--- src/rtl/ram_fifo_ctrl_pkg.sv ---
// ram_fifo_ctrl_pkg: default sizing shared by the RAM-backed FIFO controller.
package ram_fifo_ctrl_pkg;
    localparam int FIFO_ADDR_WIDTH = 8;
    localparam int FIFO_DATA_WIDTH = 16;
    localparam int RAM_DEPTH       = 2 ** FIFO_ADDR_WIDTH;
endpackage

--- src/rtl/ram_fifo_ctrl.sv ---
// ram_fifo_ctrl: first-word-fall-through FIFO controller for an external dual-port RAM;
// the RAM's registered read port is the output stage.
module ram_fifo_ctrl
    import ram_fifo_ctrl_pkg::*;
#(
    parameter int ADDR_WIDTH  = FIFO_ADDR_WIDTH,
    parameter int DATA_WIDTH  = FIFO_DATA_WIDTH,
    parameter int AFULL_LEVEL = 240
) (
    input  logic                  clk_i,
    input  logic                  rstn_i,
    input  logic                  clear_i,
    input  logic [DATA_WIDTH-1:0] in_data_i,
    input  logic                  in_valid_i,
    output logic                  in_ready_o,
    output logic [DATA_WIDTH-1:0] out_data_o,
    output logic                  out_valid_o,
    input  logic                  out_ready_i,
    output logic [ADDR_WIDTH:0]   level_o,
    output logic                  almost_full_o,
    output logic [ADDR_WIDTH-1:0] ram_waddr_o,
    output logic [DATA_WIDTH-1:0] ram_wdata_o,
    output logic                  ram_we_o,
    output logic                  ram_wclke_o,
    output logic [DATA_WIDTH-1:0] ram_mask_o,
    output logic [ADDR_WIDTH-1:0] ram_raddr_o,
    output logic                  ram_re_o,
    output logic                  ram_rclke_o,
    input  logic [DATA_WIDTH-1:0] ram_rdata_i
);
    localparam int LW = ADDR_WIDTH + 1;
    localparam logic [LW-1:0] FULL_LVL  = LW'(2 ** ADDR_WIDTH);
    localparam logic [LW-1:0] AFULL_LVL = LW'(AFULL_LEVEL);

    logic [ADDR_WIDTH-1:0] wr_ptr_q, wr_ptr_d, rd_ptr_q, rd_ptr_d;
    logic [LW-1:0]         level_q, level_d;
    logic                  out_valid_q, out_valid_d;
    logic                  in_ready_q, in_ready_d;
    logic                  afull_q, afull_d;
    logic                  push, issue;

    assign push  = in_valid_i & in_ready_q;
    // A read is issued only into an empty or draining output register, so RDATA holds during stalls.
    assign issue = (level_q != '0) & (~out_valid_q | out_ready_i);

    always_comb begin
        wr_ptr_d    = clear_i ? '0 : wr_ptr_q + ADDR_WIDTH'(push);
        rd_ptr_d    = clear_i ? '0 : rd_ptr_q + ADDR_WIDTH'(issue);
        level_d     = clear_i ? '0 : level_q + LW'(push) - LW'(issue);
        out_valid_d = ~clear_i & (issue | (out_valid_q & ~out_ready_i));
        in_ready_d  = level_d != FULL_LVL;
        afull_d     = level_d >= AFULL_LVL;
    end

    always_ff @(posedge clk_i or negedge rstn_i) begin
        if (!rstn_i) begin
            wr_ptr_q    <= '0;
            rd_ptr_q    <= '0;
            level_q     <= '0;
            out_valid_q <= 1'b0;
            in_ready_q  <= 1'b1;
            afull_q     <= 1'b0;
        end else begin
            wr_ptr_q    <= wr_ptr_d;
            rd_ptr_q    <= rd_ptr_d;
            level_q     <= level_d;
            out_valid_q <= out_valid_d;
            in_ready_q  <= in_ready_d;
            afull_q     <= afull_d;
        end
    end

    assign in_ready_o    = in_ready_q;
    assign out_valid_o   = out_valid_q;
    assign out_data_o    = ram_rdata_i;
    assign level_o       = level_q;
    assign almost_full_o = afull_q;
    assign ram_waddr_o   = wr_ptr_q;
    assign ram_wdata_o   = in_data_i;
    assign ram_we_o      = push & ~clear_i;
    assign ram_wclke_o   = 1'b1;
    assign ram_mask_o    = '0;
    assign ram_raddr_o   = rd_ptr_q;
    assign ram_re_o      = issue & ~clear_i;
    assign ram_rclke_o   = 1'b1;
endmodule

--- config.mk ---
export PLATFORM = ihp-sg13g2
export DESIGN_NAME = ram_fifo_ctrl
export DESIGN_NICKNAME = d
export VERILOG_FILES = /design/src/rtl/ram_fifo_ctrl_pkg.sv /design/src/rtl/ram_fifo_ctrl.sv
export SDC_FILE = /design/constraint.sdc
export NUM_CORES = 1
export LEC_CHECK = 0
export BUFFER_PORTS_ARGS = -buffer_cell sg13g2_buf_1
export CAP_MARGIN = 20
export CORE_ASPECT_RATIO = 1.75
export CORE_MARGIN = 20
export CORE_UTILIZATION = 30
export CTS_CLUSTER_DIAMETER = 150
export DETAILED_ROUTE_END_ITERATION = 10
export GPL_TIMING_DRIVEN = 0
export PLACE_DENSITY = 0.63
export SKIP_LAST_GASP = 1
export SYNTH_ARGS = -nofsm -noshare
export SYNTH_HDL_FRONTEND = slang
export SYNTH_SLANG_ARGS = --single-unit
--- constraint.sdc ---
create_clock -name clk_i -period 1.2 [get_ports clk_i]
set_input_delay 0.06 -clock clk_i [delete_from_list [all_inputs] [get_ports clk_i]]
set_output_delay 0.06 -clock clk_i [all_outputs]
set_load 0.05 [all_outputs]
==> flow_summary.toml, run 1 <==
[status]
status = "finished, violations left"
violations = "setup timing"

[final_layout]
fin_area_um2 = 4810
fin_nets = 423
final_core_util = 0.424
num_antenna_cells = 0
drive_gt1_frac = 0.140
syn_to_final_growth_pct = 37.6

[cts]
numCtsBuffers = 5
cts_tree = "done"
h-tree-depth = 2
path_clk_slew_ns = 0.03
cts.sinks = 28
clock_path_buffers = 2
clkLatencyLatePin_ns = 0.14
root_buffer = "buf_8"

[die]
die_height_um = 183
rows = 37
die_w_um = 122
num_io_pins = 117
dieArea_um2 = 22200
initial_utilization = 0.308
taps = 0
coreArea_um2 = 11300

[timing]
hold_viol_final = 0
fin_skew_ns = 0.000947
rsz0062_at_grt = "yes"
fanout_violations = 0
worstMarginPinSlew_ns = 0.253
max_freq_mhz = 792
setup_violations = 3
period_share = 1.05
setup_slack_ns = -0.0633
relSlewSlack = 0.899
slew_viol_final = 0
fin_hold_ws_ns = 0.131
finalCriticalPeriod_ns = 1.26

[route]
routed_wl_mm = 9.71
drc = 0
via_per_inst = 5.18
vias = 1995
drt_iter0_drc = 145
drt_first_pass_iters = 4
drtAntennaViolNets = 0
wire_per_inst_um = 25.2

[run]
drv_cap = 0

[worst_hold_path]
hp-class = "in2reg"

[global_route]
antenna_found_initial = 0
grt_pass1_vias = 2015
grt_overflow = 0
grt_max_degree = 9
grt_pass1_wl_mm = 14.3
track_usage = 0.0601

[worst_setup_path]
endpoint_kind = "flop"
required_ns = 1.21
slowest_stage = "or4_1"
slowest_delay_ns = 0.23
critical_path.cell_chain = "buf_8 -> buf_4 -> or4_1 -> nor2_2 -> a22oi_1 -> mux2_1 -> o21ai_1 -> nor4_2"
cp-start-kind = "flop"
worstSetupPathType = "reg2reg"
arrival_ns = 1.27
crit_family = "simple AND/OR/NAND/NOR gates"
worstPathMaxFanout = 8
critPathBufInv = 2

[power]
p_per_area_nw_per_um2 = 742
p_leak_nw = 432
peakVddDrop_uv = 12800
power_w = 0.00357

[synthesis]
yosysWarnings = 1
seq_area_frac_synth = 0.392
synth_seq_cells = 28
syn_inst = 248
yosysUniqueCellTypes = 32
synth.cell_area_um2 = 3500
syn_area_per_cell_um2 = 14.1

[place]
placed_area_um2 = 4210
io_buffers = 65
gp_congestion = 0.619
dp_hpwl_mm = 7.79
==> worst reg2reg max path: stages, from the launching register on <==
cell	delay [ns]
dfrbpq_2	0.19
buf_8	0.08
buf_4	0.09
or4_1	0.23
nor2_2	0.08
a22oi_1	0.10
mux2_1	0.18
o21ai_1	0.07
nor4_2	0.12
==> per-layer routing <==
layer | GRT usage | wire, um
Metal2 | 0.151 | 4790
Metal3 | 0.0938 | 4360
Metal4 | 0.000624 | 564
Metal5 | 0 | 0
==> area by class of cell <==
type,instances,area [um2]
fill,733,6530
multi-input combinational,150,1610
sequential,28,1390
timing repair buffer,117,1030
buffer,57,479
tie,18,131
clock buffer,6,125
inverter,9,49.0
==> synthesized netlist by cell type <==
cell,number,area share
buf_1,53,0.11
nor2_1,38,0.079
dfrbpq_1,28,0.39
xnor2_1,13,0.054
xor2_1,10,0.041
a21oi_1,9,0.023
inv_1,9,0.014
nand3_1,9,0.023
and2_1,8,0.021
o21ai_1,8,0.021
a22oi_1,7,0.022
nand2_1,7,0.015
nor3_1,6,0.016
buf_8,5,0.034
nand4_1,5,0.016
nor4_1,4,0.012
nor4_2,4,0.025
nand2b_1,3,0.0078
nor2_2,3,0.0093
or2_1,3,0.0078
and3_1,2,0.0073
and4_1,2,0.0083
nand3b_1,2,0.0073
nor2b_2,2,0.0073
a21o_1,1,0.0036
buf_4,1,0.0041
mux2_1,1,0.0052
nand2_2,1,0.0031
or3_1,1,0.0036
or4_1,1,0.0041
tiehi,1,0.0021
tielo,1,0.0021
==> what timing repair did <==
| item | CTS | global route |
|---|---|---|
| endpoints found under the setup margin | 20 | 16 |
| setup buffers | 22 | 15 |
| resized for setup | 34 | 11 |
| pin swaps | 22 | 13 |
| hold buffers | 0 | 0 |
| hold endpoints to repair | 0 | 0 |
==> placed cells by master, fill, tap and decap left out, types with 2 or more instances in the layout <==
cell	count
a21oi_1	7
a21oi_2	2
a22oi_1	7
and2_1	7
and4_1	2
buf_1	156
buf_2	4
buf_4	3
buf_8	16
dfrbpq_1	19
dfrbpq_2	9
inv_1	9
nand2_1	7
nand2b_1	3
nand3_1	9
nand3b_1	2
nand4_1	5
nor2_1	37
nor2_2	4
nor2b_2	2
nor3_2	5
nor4_1	3
nor4_2	5
o21ai_1	8
or2_1	3
tiehi	2
tielo	16
xnor2_1	13
xor2_1	10
==> per-stage QoR <==
stage | setup slack, ns | TNS, ns | std cells
3_5_place_dp | -0.291 | -2.61 | 345
3_3_place_gp | -0.135 | -0.380 | 329
2_1_floorplan | -0.0500 | -0.0951 | 264
5_1_grt | -0.147 | -0.722 | 385
4_1_cts | -0.0629 | -0.0629 | 371
6_report | -0.0633 | -0.101 | 385
==> cell families after synthesis <==
group                  count (synthesis)  share of synthesized area
AO/OA/AOI/OAI                         25                     0.0694
XOR/XNOR                              23                     0.0954
buffers and inverters                 68                      0.162
flip-flops                            28                      0.392
multiplexers                           1                    0.00519
other                                  2                    0.00415
AND/OR/NAND/NOR                      101                      0.272
==> sequential cells by signal, summed over array words and instances, names as in the netlist <==
name,cells
level_o,9
ram_waddr_o,8
in_ready_o,1
out_valid_o,1
ram_raddr_o,8
almost_full_o,1
==> worst paths after layout <==
path	start	depth (start not counted)	to	slack, ns
max	level_o[2]	8	in_ready_o	-0.06
min	clear_i	2	ram_waddr_o[7]	0.13
max reg2reg	level_o[2]	8	in_ready_o	-0.06
min reg2reg	ram_raddr_o[7]	2	ram_raddr_o[7]	0.32
max in group asynchronous	rstn_i	3	ram_waddr_o[5]	0.57
min in group asynchronous	rstn_i	2	level_o[6]	0.33
==> power by group <==
part / switching, W / internal, W
Combinational: 0.000935 / 0.000638
Sequential: 0.0000528 / 0.00141
Clock: 0.000214 / 0.000317
(Power assumes the default switching activity.)
==> inputs of run 2 (changes only) <==
==> constraint.sdc (replaced) <==
create_clock -name clk_i -period 1.2 [get_ports clk_i]
set_input_delay 0 -clock clk_i [delete_from_list [all_inputs] [get_ports clk_i]]
set_output_delay 0 -clock clk_i [all_outputs]
set_load 0.05 [all_outputs]
==> run 2 against run 1 <==
Against the previous run: the flow still finishes with violations (setup timing); worst setup slack improved by 0.015 ns; critical path depth unchanged; global-route usage decreased by 0.069 points; power decreased by 1.4%; fmax increased by 1.2%; via count about the same; design area about the same; wire length increased by 0.15%; final cell count increased by 0.78%; combinational power decreased by 3%.
==> flow_summary.toml, run 2 (synthesis results as in run 1) <==
[status]
status = "finished, violations left"
violations = "setup timing"

[power]
pwr-share-comb = 0.433
p_switching_w = 0.00119
peakVddDrop_uv = 12500
p_leak_nw = 431
clkPwrFrac = 0.150
power_frac_seq = 0.417
p_per_area_nw_per_um2 = 730
swShare = 0.338
p_int_w = 0.00233

[cts]
clkLatencyLatePin_ns = 0.14
clock_path_buffers = 2
cts_tree = "done"
numCtsBuffers = 5
cts.sinks = 28
path_clk_slew_ns = 0.03
root_buffer = "buf_8"
h-tree-depth = 2
cts_hold_buf = 0

[route]
routed_wl_mm = 9.73
wl_metal3_mm = 4.37
drt_iter0_drc = 132
wl_metal2_mm = 4.93
drc = 0
drtAntennaViolNets = 0
vias = 1994
via_per_inst = 5.14
wire_per_inst_um = 25.1
route.metal4.wl_um = 427
drt_first_pass_iters = 4

[die]
coreArea_um2 = 11300
die_w_um = 122
initial_utilization = 0.308
dieArea_um2 = 22200
num_io_pins = 117
die_height_um = 183
rows = 37
taps = 0

[worst_hold_path]
hp-class = "in2reg"
min-delay-start = "clear_i"
hold_depth = 2
hold_end = "ram_waddr_o[7]"

[worst_setup_path]
cp-start-kind = "flop"
worstPathMaxFanout = 3
required_ns = 1.21
r2r_end = "in_ready_o"
timing.rr.start = "level_o[2]"
worstSetupPathType = "reg2reg"
endpoint_kind = "flop"
reg2reg_depth = 8
timing.reg2reg.setup_slack_ns = -0.05
arrival_ns = 1.26

[timing]
rsz0062_at_grt = "yes"
fin_hold_ws_ns = 0.0721
fanout_violations = 0
slew_viol_final = 0
period_share = 1.04
hold_viol_final = 0
fin_skew_ns = 0.00139
worstMarginPinSlew_ns = 0.248
relSlewSlack = 0.901
setup_slack_ns = -0.0485
setup_violations = 4
finalCriticalPeriod_ns = 1.25
max_freq_mhz = 801

[final_layout]
drive_gt1_frac = 0.139
num_antenna_cells = 0
final_core_util = 0.424
final_common_cell = "buf_1"
largest_register_ffs = 9
syn_to_final_growth_pct = 37.7
fin_nets = 426
fill_cells = 736
layout_common_cells = "160 x buf_1, 36 x nor2_1, 19 x dfrbpq_1"
layout.cells.non_filler = 388

[global_route]
track_usage = 0.0594
grt_overflow = 0
antenna_found_initial = 0
grt_max_degree = 9
grt_pass1_wl_mm = 14.3
grt_pass1_vias = 2017

[place]
gp_congestion = 0.619
dp.cells = 345
io_buffers = 65
dp_hpwl_mm = 7.79

[run]
drv_cap = 0
-- run 2: cell types whose count changed in the layout (fill, tap and decap cells not counted), sizes merged --
| cell | before | now |
|---|---|---|
| buf | 180 | 183 |
-- run 2: layer usage --
layer   up-vias  GRT usage  share of wire
Metal3       66     0.0947           0.45
Metal1     1063          -              -
Metal4        0   0.000416          0.044
Metal5        -          0              0
Metal2      865      0.147           0.51
-- run 2: worst max-delay path, stage by stage, from the launching register on --
cell and delay [ns]:
dfrbpq_2 0.19, buf_8 0.07, nand4_1 0.15, buf_1 0.11, nor3_2 0.11, a22oi_1 0.12
mux2_1 0.17, o21ai_1 0.07, nor4_2 0.12
-- run 2: cell type report --
class	count	area [um2]	area share
multi-input combinational	150	1610	0.335
inverter	9	49.0	0.0102
sequential	28	1390	0.288
tie	18	131	0.0271
buffer	56	455	0.0946
timing repair buffer	121	1050	0.219
clock buffer	6	125	0.0260
-- run 2: per-stage QoR --
stage / setup WS [ns] / total power (W) / cell area [um2] / setup TNS, ns
after floorplan: -0.0500 / 0.00246 / 3630 / -0.0951
after global placement: -0.135 / 0.00269 / 4100 / -0.380
after detailed placement: -0.291 / 0.00273 / 4210 / -2.61
after CTS: -0.0379 / 0.00342 / 4670 / -0.0549
after global routing: -0.125 / 0.00369 / 4820 / -0.879
final: -0.0485 / 0.00352 / 4820 / -0.0915
-- run 2: worst max-delay path by stage --
| stage | start | endpoint | slack, ns | cells after the start |
|---|---|---|---|---|
| final | level_o[2] | in_ready_o | -0.05 | 8 |
| after global placement | in_ready_o | in_ready_o | -0.14 | 6 |
| after global routing | level_o[2] | almost_full_o | -0.12 | 7 |
| after detailed placement | in_ready_o | in_ready_o | -0.29 | 8 |
| after floorplan | level_o[0] | in_ready_o | -0.05 | 7 |
| after CTS | level_o[2] | in_ready_o | -0.04 | 8 |
-- run 2: timing repair --
action,in CTS,in global routing
setup buffers,29,11
hold endpoints to repair,0,0
setup endpoints to repair,20,20
gates cloned,0,0
pin swaps,23,10
gates resized for setup,33,12
-- run 2: power groups by stage --
| stage | clock [W] | combinational (W) | sequential, W |
|---|---|---|---|
| finish | 0.000529 | 0.00152 | 0.00147 |
| global route | 0.000579 | 0.00164 | 0.00147 |
| CTS | 0.000545 | 0.00142 | 0.00146 |
| detailed placement | 0 | 0.00126 | 0.00147 |
| global placement | 0 | 0.00120 | 0.00149 |
| floorplan | 0 | 0.000826 | 0.00163 |
==> inputs of run 3 (changes only) <==
- REMOVE_ABC_BUFFERS: not set -> 1
==> run 3 against run 2 <==
Against the previous run: the run still ends with setup timing unresolved; die area unchanged; clock-buffer cell count is 1 lower; power shrank 6.7%; flip-flop and latch count stayed put; hold slack lost 0.072 ns; clock skew grew 0.0015 ns; final cell count is 23% lower; sequential share of layout area is 5.5 points higher; design area decreased by 16%.
==> flow_summary.toml, run 3 (synthesis results as in run 1) <==
[status]
status = "finished, violations left"
violations = "setup timing"

[worst_setup_path]
slowest_delay_ns = 0.18
cp-start-kind = "flop"
crit_cells = 8
worstPathMaxFanout = 6
critical_path.cell_chain = "buf_4 -> buf_8 -> nor4_2 -> nand2b_1 -> o21ai_1 -> and2_1 -> o21ai_1 -> nor4_2"
required_ns = 1.20
arrival_ns = 1.31
endpoint_kind = "flop"
slowest_stage = "dfrbpq_2"
crit_family = "simple AND/OR/NAND/NOR gates"
critPathBufInv = 2
worstSetupPathType = "reg2reg"
reg2reg_depth = 8
setup.worst_path.start = "level_o[2]"
timing.rr.start = "level_o[2]"

[final_layout]
num_antenna_cells = 0
layout_common_cells = "70 x buf_1, 36 x nor2_1, 23 x dfrbpq_1"
syn_to_final_growth_pct = 15.0
fin_nets = 336
layout.cells.non_filler = 297
drive_gt1_frac = 0.165
largest_register_ffs = 9
final_core_util = 0.355
fin_area_um2 = 4020
final_common_cell = "buf_1"
fill_cells = 755

[timing]
slew_viol_final = 0
setup_violations = 12
fin_skew_ns = 0.00286
max_freq_mhz = 762
rsz0062_at_grt = "yes"
fanout_violations = 0
worstMarginPinSlew_ns = 0.247
period_share = 1.09
hold_viol_final = 0
setup_slack_ns = -0.113
relSlewSlack = 0.902
finalCriticalPeriod_ns = 1.31

[worst_hold_path]
hold_depth = 0
min-delay-start = "ram_rdata_i[0]"
hp-class = "in2out"

[die]
dieArea_um2 = 22200
taps = 0
initial_utilization = 0.308
die_w_um = 122
rows = 37
die_height_um = 183
num_io_pins = 117
coreArea_um2 = 11300

[cts]
numCtsBuffers = 5
path_clk_slew_ns = 0.03
clkLatencyLatePin_ns = 0.14
root_buffer = "buf_8"
clock_path_buffers = 2
h-tree-depth = 2
cts_tree = "done"
cts.sinks = 28

[place]
dp_hpwl_mm = 6.56
dp.cells = 260
io_buffers = 34
gp_congestion = 0.516
pre_cts_ws_ns = -0.374
placed_area_um2 = 3500

[run]
drv_cap = 0

[route]
wire_per_inst_um = 28.4
routed_wl_mm = 8.44
drtAntennaViolNets = 0
drt_first_pass_iters = 4
vias = 1828
via_per_inst = 6.15
drc = 0
drt_iter0_drc = 161

[global_route]
grt_max_degree = 9
grt_overflow = 0
track_usage = 0.0521
antenna_found_initial = 0
grt_pass1_vias = 1842
grt_pass1_wl_mm = 12.5

[power]
p_leak_nw = 472
power_w = 0.00328
peakVddDrop_uv = 3580
p_per_area_nw_per_um2 = 815
[run 3: worst paths after layout]
kind                                  end  slack [ns]
max in group asynchronous  ram_waddr_o[2]        0.49
hold / removal              out_data_o[0]      0.0004
hold reg to reg            ram_raddr_o[7]        0.32
setup / recovery               in_ready_o       -0.11
setup reg to reg               in_ready_o       -0.11
min in group asynchronous  ram_waddr_o[7]        0.16
[run 3: final cells by class]
cell class | count | area, um2 | share of cell area
flip-flops and latches | 28 | 1380 | 0.343
inverters | 9 | 49.0 | 0.0122
repair buffers | 87 | 738 | 0.183
multi-input cells | 150 | 1610 | 0.399
clock buffers | 5 | 118 | 0.0293
tie cells | 18 | 131 | 0.0325
[run 3: what timing repair did]
item,in CTS,in global routing
pin swaps,11,10
gates resized for setup,28,15
endpoints found under the setup margin,15,16
gates cloned,0,0
setup buffers,23,12
hold buffers,0,0
[run 3: through the flow]
| stage | setup TNS [ns] | hold WS [ns] |
|---|---|---|
| final | -0.444 | 0.000441 |
| after global routing | -1.77 | 0.00140 |
| after CTS | -0.141 | 0.00127 |
| after detailed placement | -2.22 | 0.00127 |
| after global placement | -1.31 | 0.00127 |
| after floorplan | -0.674 | 0 |
[run 3: where the power goes]
| part | internal, W | switching [W] |
|---|---|---|
| logic | 0.000502 | 0.000780 |
| clock network | 0.000308 | 0.000219 |
| registers | 0.00141 | 0.0000642 |
| total | 0.00222 | 0.00106 |
[run 3: per-layer routing]
metal   GRT usage  wire length [um]
Metal3     0.0726              3360
Metal2      0.125              4030
Metal4          0               445
Metal5     0.0143               606
